==> config.mk <==
export PLATFORM = asap7
export DESIGN_NAME = neureka_stream_demux_sched_flat
export DESIGN_NICKNAME = d
export VERILOG_FILES = /design/src/rtl/neureka_stream_demux_sched_pkg.sv /design/src/rtl/neureka_stream_demux_sched_if.sv /design/src/rtl/neureka_stream_demux_sched_chan_fifo.sv /design/src/rtl/neureka_stream_demux_sched.sv /design/src/flat_wrapper.sv
export SDC_FILE = /design/constraint.sdc
export NUM_CORES = 2
export LEC_CHECK = 0
export ABC_AREA = 1
export BUFFER_PORTS_ARGS = -buffer_cell BUFx2_ASAP7_75t_R
export CAP_MARGIN = 20
export CORE_MARGIN = 1.5
export CORE_UTILIZATION = 49
export CORNER = BC
export CTS_CLUSTER_DIAMETER = 8
export CTS_CLUSTER_SIZE = 40
export DETAILED_ROUTE_END_ITERATION = 16
export PLACE_DENSITY_LB_ADDON = 0.1
export SLEW_MARGIN = 25
export SYNTH_ARGS = -nofsm -noshare
export SYNTH_HDL_FRONTEND = slang
export SYNTH_HIERARCHICAL = 1
export SYNTH_MINIMUM_KEEP_SIZE = 0
export SYNTH_SLANG_ARGS = --single-unit
==> constraint.sdc <==
# times in ps, capacitances in fF
create_clock -name clk_i -period 350 [get_ports clk_i]
set_input_delay 0 -clock clk_i [delete_from_list [all_inputs] [get_ports clk_i]]
set_output_delay 0 -clock clk_i [all_outputs]
set_load 2 [all_outputs]
==> src/rtl/neureka_stream_demux_sched_pkg.sv <==
// neureka_stream_demux_sched_pkg: shared types and channel-rotation helper for the load-stream demux scheduler
package neureka_stream_demux_sched_pkg;
  localparam int unsigned MAX_CH = 8;
  localparam int unsigned MAX_CW = 3;
  localparam int unsigned MAX_LENW = 16;
  typedef enum logic {SCHED_STATIC = 1'b0, SCHED_INTERLEAVE = 1'b1} sched_mode_e;
  typedef struct packed {
    logic start;
    sched_mode_e mode;
    logic [MAX_CW-1:0] sel;
    logic [MAX_CH-1:0] ch_mask;
    logic [MAX_LENW-1:0] burst_len;
    logic [MAX_LENW-1:0] tot_len;
  } demux_sched_ctrl_t;
  typedef struct packed {
    logic busy;
    logic done;
    logic [MAX_CW-1:0] cur_ch;
    logic [MAX_CH-1:0] fifo_empty;
    logic [MAX_CH-1:0] fifo_full;
  } demux_sched_flags_t;
  // Next set bit strictly above cur, wrapping; returns cur when it is the only candidate.
  function automatic logic [MAX_CW-1:0] next_ch(input logic [MAX_CH-1:0] mask, input logic [MAX_CW-1:0] cur);
    logic [MAX_CW-1:0] r;
    logic [MAX_CW-1:0] idx;
    logic hit;
    r = cur;
    hit = 1'b0;
    for (int i = 1; i <= int'(MAX_CH); i++) begin
      idx = cur + MAX_CW'(i);
      if (!hit && mask[idx]) begin
        r = idx;
        hit = 1'b1;
      end
    end
    return r;
  endfunction
endpackage

==> src/rtl/neureka_stream_demux_sched_if.sv <==
// neureka_stream_demux_sched_if: shared push stream and per-channel pop streams of the demux scheduler
interface neureka_stream_demux_sched_if #(
  parameter int unsigned DW = 288,
  parameter int unsigned NB_CH = 4
);
  logic [DW-1:0] push_data;
  logic [DW/8-1:0] push_strb;
  logic push_valid;
  logic push_ready;
  logic [NB_CH*DW-1:0] pop_data;
  logic [NB_CH*DW/8-1:0] pop_strb;
  logic [NB_CH-1:0] pop_valid;
  logic [NB_CH-1:0] pop_ready;
  modport master (
    output push_data, push_strb, push_valid, pop_ready,
    input push_ready, pop_data, pop_strb, pop_valid
  );
  modport slave (
    input push_data, push_strb, push_valid, pop_ready,
    output push_ready, pop_data, pop_strb, pop_valid
  );
endinterface

==> src/rtl/neureka_stream_demux_sched_chan_fifo.sv <==
// neureka_stream_demux_sched_chan_fifo: single-channel registered data/strobe FIFO with sync clear
module neureka_stream_demux_sched_chan_fifo #(
  parameter int unsigned DW = 288,
  parameter int unsigned DEPTH = 2
) (
  input  logic clk_i,
  input  logic rst_i,
  input  logic clr_i,
  input  logic push_i,
  input  logic [DW-1:0] data_i,
  input  logic [DW/8-1:0] strb_i,
  input  logic pop_i,
  output logic [DW-1:0] data_o,
  output logic [DW/8-1:0] strb_o,
  output logic full_o,
  output logic empty_o
);
  localparam int unsigned AW = DEPTH > 1 ? $clog2(DEPTH) : 1;
  localparam int unsigned CNTW = $clog2(DEPTH + 1);
  logic [DW+DW/8-1:0] mem_q [DEPTH];
  logic [AW-1:0] wr_q, rd_q;
  logic [CNTW-1:0] cnt_q;
  logic do_push, do_pop;
  assign full_o = cnt_q == CNTW'(DEPTH);
  assign empty_o = cnt_q == '0;
  assign do_push = push_i & ~full_o;
  assign do_pop = pop_i & ~empty_o;
  // An empty FIFO presents zeros so stale entries never leak onto the bus.
  assign {data_o, strb_o} = empty_o ? '0 : mem_q[rd_q];
  always_ff @(posedge clk_i) begin
    if (rst_i || clr_i) begin
      wr_q <= '0;
      rd_q <= '0;
      cnt_q <= '0;
    end else begin
      if (do_push) mem_q[wr_q] <= {data_i, strb_i};
      if (do_push) wr_q <= wr_q == AW'(DEPTH - 1) ? '0 : wr_q + AW'(1);
      if (do_pop) rd_q <= rd_q == AW'(DEPTH - 1) ? '0 : rd_q + AW'(1);
      cnt_q <= cnt_q + CNTW'(do_push) - CNTW'(do_pop);
    end
  end
endmodule

==> src/rtl/neureka_stream_demux_sched.sv <==
// neureka_stream_demux_sched: N-way load-stream demux with per-channel FIFOs, static/interleaved burst scheduling and job tracking
module neureka_stream_demux_sched
  import neureka_stream_demux_sched_pkg::*;
#(
  parameter int unsigned DW = 288,
  parameter int unsigned NB_CH = 4,
  parameter int unsigned FIFO_DEPTH = 2,
  parameter int unsigned LENW = 16,
  parameter int unsigned CW = $clog2(NB_CH)
) (
  input  logic clk_i,
  input  logic rst_i,
  input  logic clear_i,
  input  logic enable_i,
  input  logic start_i,
  input  logic mode_i,
  input  logic [CW-1:0] sel_i,
  input  logic [NB_CH-1:0] ch_mask_i,
  input  logic [LENW-1:0] burst_len_i,
  input  logic [LENW-1:0] tot_len_i,
  neureka_stream_demux_sched_if.slave bus,
  output logic [CW-1:0] cur_ch_o,
  output logic busy_o,
  output logic done_o,
  output logic [NB_CH-1:0] fifo_empty_o,
  output logic [NB_CH-1:0] fifo_full_o
);
  localparam logic [1:0] IDLE = 2'd0, RUN = 2'd1, DRAIN = 2'd2;
  logic [1:0] state_q, state_d;
  sched_mode_e mode_q, mode_d;
  logic [LENW-1:0] tot_q, tot_d, blen_q, blen_d, beat_q, beat_d, burst_q, burst_d;
  logic [CW-1:0] cur_q, cur_d, nxt_ch, first_ch;
  logic [NB_CH-1:0] full, empty, push_k, pop_k;
  logic [MAX_CH-1:0] mask8;
  logic ch_ok, accept, last_beat, last_burst, start_ok, all_empty;
  assign mask8 = MAX_CH'(ch_mask_i);
  assign nxt_ch = CW'(next_ch(mask8, MAX_CW'(cur_q)));
  assign first_ch = CW'(next_ch(mask8, MAX_CW'(MAX_CH - 1)));
  assign ch_ok = mode_q == SCHED_STATIC || ch_mask_i[cur_q];
  // Full comes from registered occupancy, so a pop on a full FIFO cannot admit a beat the same cycle.
  assign bus.push_ready = enable_i & (state_q == RUN) & ~full[cur_q] & ch_ok;
  assign accept = bus.push_ready & bus.push_valid;
  assign last_beat = beat_q == tot_q - LENW'(1);
  assign last_burst = burst_q == blen_q - LENW'(1);
  assign start_ok = start_i && tot_len_i != '0 && !(mode_i && ch_mask_i == '0);
  assign all_empty = &empty;
  assign done_o = enable_i & (state_q == DRAIN) & all_empty;
  assign busy_o = state_q != IDLE;
  assign cur_ch_o = cur_q;
  assign fifo_empty_o = empty;
  assign fifo_full_o = full;
  assign bus.pop_valid = {NB_CH{enable_i}} & ~empty;
  always_comb begin
    state_d = state_q;
    mode_d = mode_q;
    tot_d = tot_q;
    blen_d = blen_q;
    beat_d = beat_q;
    burst_d = burst_q;
    cur_d = cur_q;
    if (enable_i && state_q == IDLE && start_ok) begin
      state_d = RUN;
      mode_d = mode_i ? SCHED_INTERLEAVE : SCHED_STATIC;
      tot_d = tot_len_i;
      blen_d = burst_len_i == '0 ? LENW'(1) : burst_len_i;
      beat_d = '0;
      burst_d = '0;
      cur_d = mode_i ? first_ch : sel_i;
    end else if (enable_i && state_q == RUN) begin
      beat_d = accept ? beat_q + LENW'(1) : beat_q;
      state_d = accept && last_beat ? DRAIN : RUN;
      if (mode_q == SCHED_STATIC) begin
        cur_d = sel_i;
      end else if (!ch_mask_i[cur_q]) begin
        cur_d = nxt_ch;
        burst_d = '0;
      end else if (accept) begin
        cur_d = last_burst ? nxt_ch : cur_q;
        burst_d = last_burst ? '0 : burst_q + LENW'(1);
      end
    end else if (enable_i && state_q == DRAIN && all_empty) begin
      state_d = IDLE;
    end
  end
  always_ff @(posedge clk_i) begin
    if (rst_i || clear_i) begin
      state_q <= IDLE;
      mode_q <= SCHED_STATIC;
      tot_q <= '0;
      blen_q <= '0;
      beat_q <= '0;
      burst_q <= '0;
      cur_q <= '0;
    end else begin
      state_q <= state_d;
      mode_q <= mode_d;
      tot_q <= tot_d;
      blen_q <= blen_d;
      beat_q <= beat_d;
      burst_q <= burst_d;
      cur_q <= cur_d;
    end
  end
  for (genvar k = 0; k < NB_CH; k++) begin : g_ch
    assign push_k[k] = accept & (cur_q == CW'(k));
    assign pop_k[k] = bus.pop_valid[k] & bus.pop_ready[k];
    neureka_stream_demux_sched_chan_fifo #(.DW(DW), .DEPTH(FIFO_DEPTH)) i_fifo (
      .clk_i  (clk_i),
      .rst_i  (rst_i),
      .clr_i  (clear_i),
      .push_i (push_k[k]),
      .data_i (bus.push_data),
      .strb_i (bus.push_strb),
      .pop_i  (pop_k[k]),
      .data_o (bus.pop_data[k*DW +: DW]),
      .strb_o (bus.pop_strb[k*(DW/8) +: DW/8]),
      .full_o (full[k]),
      .empty_o(empty[k])
    );
  end
endmodule

==> src/flat_wrapper.sv <==
// flat-port wrapper written by rule: the top's interface ports become plain ports
module neureka_stream_demux_sched_flat import neureka_stream_demux_sched_pkg::*;
#(
  parameter int unsigned DW = 288,
  parameter int unsigned NB_CH = 4,
  parameter int unsigned FIFO_DEPTH = 2,
  parameter int unsigned LENW = 16,
  parameter int unsigned CW = $clog2(NB_CH)
)
  (clk_i, rst_i, clear_i, enable_i, start_i, mode_i, sel_i, ch_mask_i, burst_len_i, tot_len_i, cur_ch_o, busy_o, done_o, fifo_empty_o, fifo_full_o, bus_push_data, bus_push_strb, bus_push_valid, bus_pop_ready, bus_push_ready, bus_pop_data, bus_pop_strb, bus_pop_valid);
  neureka_stream_demux_sched_if #(.DW(DW), .NB_CH(NB_CH)) bus_i ();
  input  logic clk_i;
  input  logic rst_i;
  input  logic clear_i;
  input  logic enable_i;
  input  logic start_i;
  input  logic mode_i;
  input  logic [CW-1:0] sel_i;
  input  logic [NB_CH-1:0] ch_mask_i;
  input  logic [LENW-1:0] burst_len_i;
  input  logic [LENW-1:0] tot_len_i;
  output logic [CW-1:0] cur_ch_o;
  output logic busy_o;
  output logic done_o;
  output logic [NB_CH-1:0] fifo_empty_o;
  output logic [NB_CH-1:0] fifo_full_o;
  input wire logic [$bits(bus_i.push_data)-1:0] bus_push_data;
  input wire logic [$bits(bus_i.push_strb)-1:0] bus_push_strb;
  input wire logic [$bits(bus_i.push_valid)-1:0] bus_push_valid;
  input wire logic [$bits(bus_i.pop_ready)-1:0] bus_pop_ready;
  output wire logic [$bits(bus_i.push_ready)-1:0] bus_push_ready;
  output wire logic [$bits(bus_i.pop_data)-1:0] bus_pop_data;
  output wire logic [$bits(bus_i.pop_strb)-1:0] bus_pop_strb;
  output wire logic [$bits(bus_i.pop_valid)-1:0] bus_pop_valid;
  assign bus_i.push_data = bus_push_data;
  assign bus_i.push_strb = bus_push_strb;
  assign bus_i.push_valid = bus_push_valid;
  assign bus_i.pop_ready = bus_pop_ready;
  assign bus_push_ready = bus_i.push_ready;
  assign bus_pop_data = bus_i.pop_data;
  assign bus_pop_strb = bus_i.pop_strb;
  assign bus_pop_valid = bus_i.pop_valid;
  neureka_stream_demux_sched #(.DW(DW), .NB_CH(NB_CH), .FIFO_DEPTH(FIFO_DEPTH), .LENW(LENW), .CW(CW)) u_core (.clk_i(clk_i), .rst_i(rst_i), .clear_i(clear_i), .enable_i(enable_i), .start_i(start_i), .mode_i(mode_i), .sel_i(sel_i), .ch_mask_i(ch_mask_i), .burst_len_i(burst_len_i), .tot_len_i(tot_len_i), .bus(bus_i), .cur_ch_o(cur_ch_o), .busy_o(busy_o), .done_o(done_o), .fifo_empty_o(fifo_empty_o), .fifo_full_o(fifo_full_o));
endmodule
* Word level (Yosys, flattened, before mapping) *
Memory sizes are Yosys's and may differ from the RTL's. A register that Yosys moved wholly into a read port is not among the register bits.
Cells that the tools add are included.

cells by class
  add/sub/neg operators = 27
  bitwise operators = 34
  order comparisons = 9
  mux-type cells = 89
  reductions and logical operators = 50
  equality and inequality tests = 14

operators with widths
  cell                   count
  $mux 324               4
  $mux 16                4
  $mux 1                 50
  $mux 2                 22
  $add 16x1->16 const B  2
  $eq 16x16->1           2
  $sub 16x1->16 const B  2
  $lt 3x4->1 const B     7
  $and 1x1->1            22
  $bmux 1 s3             7
  $logic_and 1x1->1      19
  $logic_not 16->1       1
  $reduce_bool 16->1     1
  $eq 2x2->1 const B     7
  $add 2x3->3 const B    4
  $logic_not 2->1        6
  $logic_not 1->1        11
  $not 1->1              10
  $add 1x1->1 const B    8
  $add 2x1->2            4
  $ne 4x4->1 const B     2
  $sub 2x1->2            4
  $add 2x2->3 const B    2
  $reduce_and 3->1       2
  15 further kinds       20

storage, ports and cells
  bits of input ports = 373
  word-level logic and storage cells = 247
  bits in writable memories = 2,592
  register bits after elaboration = 85
  memories = 4

memories
  memory                       depth  width  rd ports  clocked after memory_dff  write ports  line                                        RTL
  u_core.g_ch[0].i_fifo.mem_q  2      324    1         1                         1            neureka_stream_demux_sched_chan_fifo.sv:20  logic [DW+DW/8-1:0] mem_q [DEPTH];
  u_core.g_ch[1].i_fifo.mem_q  2      324    1         1                         1            neureka_stream_demux_sched_chan_fifo.sv:20
  u_core.g_ch[2].i_fifo.mem_q  2      324    1         1                         1            neureka_stream_demux_sched_chan_fifo.sv:20
  u_core.g_ch[3].i_fifo.mem_q  2      324    1         1                         1            neureka_stream_demux_sched_chan_fifo.sv:20

* Logic depth before layout (Yosys ltp) *
  word-level depth = 31
  depth in mapped cells = 16

* Hierarchy *
Netlist, hierarchy kept.

by module, submodules not included
  module                                                             seq. area each (sq um)  area an instance (sq um)  cells an instance  instances
  neureka_stream_demux_sched_chan_fifo at u_core.g_ch[0].i_fifo ...  190.415                 422.528                   3,207              3
  neureka_stream_demux_sched_chan_fifo at u_core.g_ch[2].i_fifo      190.415                 423.345                   3,207              1
  neureka_stream_demux_sched                                         20.120                  80.700                    672                1

* Worst setup path after synthesis *
Ideal clock, no wire load.

  path type = register -> register
  from = register u_core.g_ch[0].i_fifo.cnt_q[0]
  to = memory u_core/g_ch[0].i_fifo/mem_q[0][100] in the netlist's numbering
  required time = 335.6 ps
  slack = 19.5 ps
  library setup time = 14.4 ps
  arrival time = 316.1 ps
  cell stages (with the launch flop) = 17
  period minus slack after synthesis = 330.5 ps
  cell sequence = DFFHQNx1 > INVx2 > NOR2x1 > NAND3x1 > NAND2x1 > NOR3x1 > NAND3x1 > BUFx2 > NOR2x1 > INVx1 > AOI21x1 > AND3x1 > BUFx6f > BUFx6f > BUFx4f > NAND2x1 > OAI21x1

between the ends
  word-level cells in the longest chain between the ends = 12
  elaborated cells between the ends (all ways) = 13

ends and longest elaborated chain
  item                          line                                        RTL
  from (decl)                   neureka_stream_demux_sched_chan_fifo.sv:22  logic [CNTW-1:0] cnt_q;
  from (signal assigned)        neureka_stream_demux_sched_chan_fifo.sv:39  cnt_q <= cnt_q + CNTW'(do_push) - CNTW'(do_pop);
  $eq 2x2->1                    neureka_stream_demux_sched_chan_fifo.sv:24  assign full_o = cnt_q == CNTW'(DEPTH);
  named net fifo_full_o[0]      flat_wrapper.sv:26                          output logic [NB_CH-1:0] fifo_full_o;
  $bmux 1 s2                    neureka_stream_demux_sched.sv:41            assign bus.push_ready = enable_i & (state_q == RUN) & ~full[cur_q] & ch_ok;
  $mux 1 (not written as such)  neureka_stream_demux_sched.sv:41
  $not 1->1                     neureka_stream_demux_sched.sv:41
  $and 1x1->1 (2 in series)     neureka_stream_demux_sched.sv:41
  $and 1x1->1                   neureka_stream_demux_sched.sv:42            assign accept = bus.push_ready & bus.push_valid;
  $and 1x1->1                   neureka_stream_demux_sched.sv:105           assign push_k[k] = accept & (cur_q == CW'(k));
  named net u_core.push_k[0]    neureka_stream_demux_sched.sv:33            logic [NB_CH-1:0] full, empty, push_k, pop_k;
  $and 1x1->1                   neureka_stream_demux_sched_chan_fifo.sv:26  assign do_push = push_i & ~full_o;
  $mux 1                        neureka_stream_demux_sched_chan_fifo.sv:36  if (do_push) mem_q[wr_q] <= {data_i, strb_i};
  $mux 1                        neureka_stream_demux_sched_chan_fifo.sv:31  if (rst_i || clr_i) begin
  $mux 1 (not written as such)  neureka_stream_demux_sched_chan_fifo.sv:36
  to (decl)                     neureka_stream_demux_sched_chan_fifo.sv:20

The timed path passes the listed nets, and every way through them passes these cells. The select of a mux whose other input is x is not followed.

* Final worst setup path *
  from = register u_core.g_ch[0].i_fifo.cnt_q[0]
  to = memory u_core/g_ch[3].i_fifo/mem_q[1][211] in the netlist's numbering

between the ends
  word-level cells in the longest chain between the ends = 12

ends and longest elaborated chain
  item                          line
  $eq 2x2->1                    neureka_stream_demux_sched_chan_fifo.sv:24
  $bmux 1 s2                    neureka_stream_demux_sched.sv:41
  $mux 1 (not written as such)  neureka_stream_demux_sched.sv:41
  $not 1->1                     neureka_stream_demux_sched.sv:41
  $and 1x1->1 (2 in series)     neureka_stream_demux_sched.sv:41
  $and 1x1->1                   neureka_stream_demux_sched.sv:42
  $and 1x1->1                   neureka_stream_demux_sched.sv:105
  named net u_core.push_k[3]    neureka_stream_demux_sched.sv:33
  $and 1x1->1                   neureka_stream_demux_sched_chan_fifo.sv:26
  $mux 1                        neureka_stream_demux_sched_chan_fifo.sv:36
  $mux 1                        neureka_stream_demux_sched_chan_fifo.sv:31
  $mux 1 (not written as such)  neureka_stream_demux_sched_chan_fifo.sv:36
  to (decl)                     neureka_stream_demux_sched_chan_fifo.sv:20

The timed path passes the listed nets, and every way through them passes these cells. The select of a mux whose other input is x is not followed.

==> metrics.md <==
| Metric | Value |
|---|---|
| Register area | `782 sq um` |
| Fill cells | `17.2k` |
| Ranking of synthesized cells by area | `DFFHQNx1 44%, NAND2x1 13%, OAI21x1 8.8%` |
| Clock transition at the registers of the reported paths | `13 ps` |
| Startpoint types | `register` |
| Die Wd | `63.1 um` |
| DR vias | `142k` |
| Most used cell, CP | `NOR2x1` |
| Commonest cells post-synth | `2,712 x NAND2x1, 2,681 x DFFHQNx1, 1,410 x INVx1` |
| Arr. time, crit path | `441 ps` |
| Net switching power | `6.35 mW` |
| Dpl hpwl | `39.1 mm` |
| VDD IR max | `7.26 mV` |
| Core ar. | `0.00360 sq mm` |
| Count leader, synth | `NAND2x1` |
| Starting Density | `0.492` |
| Drt via density | `7.37` |
| Syn Std Cell Area | `0.00177 sq mm` |
| Worst setup path class | `reg -> reg` |
| Port buffer count | `1,685` |
| Max stage delay on crit path | `39 ps` |
| CTS buffer count | `173` |
| GR Overflow Total | `0` |
| Drt total wl | `58.0 mm` |
| Cell count after synthesis | `13.5k` |
| GR Layer Usage M3 | `0.330` |
| Switching share of power | `0.238` |
| Synth warnings | `37` |
| Yosys cell types | `40` |
| Tot GR Track Use | `0.164` |
| Status | `finished clean` |
| Die area | `0.00399 sq mm` |
| Final Cycle Share | `0.994` |
| Max Cap Viol | `0` |
| Ant diodes | `0` |
| Drt initial violations | `3,028` |
| First-pass GRT wire length | `80.2 mm` |
| Busiest layer in global routing | `M2` |
| Flop pwr share | `0.460` |
| Crit-path max FO | `25` |
| Clk sinks | `2,681` |
| ANT nets after route | `0` |
| CP endpoint kind | `register` |
| Boundary pin count | `1,686` |
| Async S/R FF share, synth | `0` |
| Crit path time final | `348 ps` |
| Largest net degree at the start of global routing | `79` |
| M2 Usage GRT | `0.342` |
| Drt pass-1 iters | `6` |
| Synth Flop Type | `DFFHQNx1` |
| Area grow syn2layout | `27.6%` |
| Combinational power share | `0.070` |
| Slew Limit Fails | `0` |
| Worst hold margin | `5.38 ps` |
| CTS max path bufs | `4` |
| GP Congestion | `0.604` |
| Syn Nets | `13.9k` |
| Root Buffer | `BUFx16f` |
| Share of cells above drive strength 1 | `0.439` |
| Critical path cell sequence | `BUFx3, INVx2, NOR2x1, NAND3x1, NAND2x1, NOR3x1, NAND3x2, NOR2x1, BUFx3, OAI21x1, NOR2x2, BUFx6f, BUFx6f, NOR2x1, AO21x1, BUFx2` |
| Pleak | `1680 nW` |
| Critical-path top delay cell | `DFFHQNx1` |
| Multi-input logic area | `832 sq um` |
| Wire per inst | `3.01 um` |
| Clock power share | `0.470` |
| H-tree depth | `4` |
| Slew @ Worst Pin | `164 ps` |
| Syn Area/Cell | `0.131 sq um` |
| Largest area contributor in the netlist | `DFFHQNx1` |
| Slew headroom | `0.488` |
| Die height | `63.1 um` |
| Setup violators final | `0` |
| Top-area cell type share of the netlist area | `0.441` |
| RSZ-0062 raised after global routing | `true` |
| Vias in the first global route | `128k` |
| TritonCTS clock tree | `built` |
| Pwr dens | `11,800 mW/mm^2` |
| DR DRC count | `0` |
| Internal power | `20.4 mW` |
| Fmax | `2870 MHz` |
| NumNets Final | `18.8k` |
| Worst EP required | `443 ps` |
| Rows | `222` |
| Sequential fraction of the synthesis area | `0.441` |
| Worst skew pair latency | `103 ps` |
| Flops & latches, synth | `2,681` |
| Total Power | `26.7 mW` |
| Clock skew | `10.5 ps` |
| HP Class | `in -> reg` |
| M4 Use GR | `0.0829` |
| Final instance area | `0.00226 sq mm` |
| Final Hold Viols | `0` |
| Final core occ | `0.628` |
| Placed instance area | `0.00188 sq mm` |
stage by stage:
stage	worst slack (ps)	TNS [ps]	instances
after floorplan	19.5	0	13500
after global placement	-12.3	-193	15376
after detailed placement	-8.54	-138	15376
after CTS	0.0834	0	18906
after global routing	-6.18	-78.9	19255
final	2.01	0	19255
repair_timing:
item / in CTS / in global routing
pin swaps: 16 / 30
gates resized for setup: 41 / 128
hold endpoints to repair: 2681 / 182
hold buffers: 3155 / 294
gates cloned: 5 / 10
setup buffers: 55 / 49
endpoints found under the setup margin: 870 / 1025
power by group through the flow:
stage	clock (mW)	sequential (mW)	combinational, mW
after floorplan	0	12.7	0.591
after global placement	0	12.7	0.999
after detailed placement	0	12.7	1.01
after CTS	12.6	12.3	1.74
after global routing	12.9	12.3	1.92
final	12.6	12.3	1.86
state kept, by name (all words and copies together) (netlist names), 4 cells and up, named ones only:
register	cells
u_core/g_ch.i_fifo/mem_q	2592
u_core/g_ch.i_fifo/wr_q	4
u_core/tot_q	16
u_core/g_ch.i_fifo/rd_q	4
u_core/g_ch.i_fifo/cnt_q	8
u_core/blen_q	16
u_core/burst_q	16
u_core/beat_q	16
routing by layer:
layer / share of wire / up-vias / wire length, um
M1: - / 53602 / -
M2: 0.33 / 76804 / 19400
M3: 0.47 / 9827 / 27500
M4: 0.14 / 1675 / 8150
M5: 0.049 / 24 / 2870
M6: 0.00055 / 14 / 32
M7: 0.00088 / - / 51
cells in the final DEF, fill, tap and decap left out, drive strengths merged, types with 44 or more instances in the layout:
master and instances:
NAND2 2718, DFFHQN 2681, AOI21 54, NOR2 1406, BUF 6007, OAI21 1340, XOR2 44, CKINVDC 66
OA211 1314, INV 1468, AO21 1306
kinds of logic (layout without fill, tap and decap cells):
| group | count (synthesis) | count (layout) | synth area share |
|---|---|---|---|
| and+or+nand+nor | 4242 | 4243 | 0.212 |
| xor gates and xnor gates | 50 | 50 | 0.00454 |
| buffers and inverters | 2455 | 7541 | 0.0907 |
| DFF | 2681 | 2681 | 0.441 |
| AOI/OAI and AO/OA | 4072 | 4072 | 0.251 |
path summary, 6_finish.rpt:
check / start / end / slack, ps / depth (start not counted)
max: u_core/g_ch[0].i_fifo/cnt_q[0] / u_core/g_ch[3].i_fifo/mem_q[1][211] / 2 / 16
min: bus_push_data[270] / u_core/g_ch[1].i_fifo/mem_q[1][306] / 5 / 8
max reg2reg: u_core/g_ch[0].i_fifo/cnt_q[0] / u_core/g_ch[3].i_fifo/mem_q[1][211] / 2 / 16
min reg2reg: u_core/g_ch[2].i_fifo/mem_q[0][304] / u_core/g_ch[2].i_fifo/mem_q[0][304] / 36 / 1
final cells by class:
| cell class | instances | area share |
|---|---|---|
| Sequential cell | 2681 | 0.346 |
| Tap cell | 668 | 0.00861 |
| Multi-Input combinational cell | 8365 | 0.368 |
| Inverter | 1421 | 0.0276 |
| Clock buffer | 202 | 0.0357 |
| Timing Repair Buffer | 5805 | 0.201 |
| Clock inverter | 113 | 0.0131 |
worst max-delay path, delay by kind of cell, from the launching register on:
family,cells,cell delay [ps]
flops,1,39
simple gates,8,120
buf+inv,6,105
compound gates,2,24
Power figures use the tool's default switching activity.
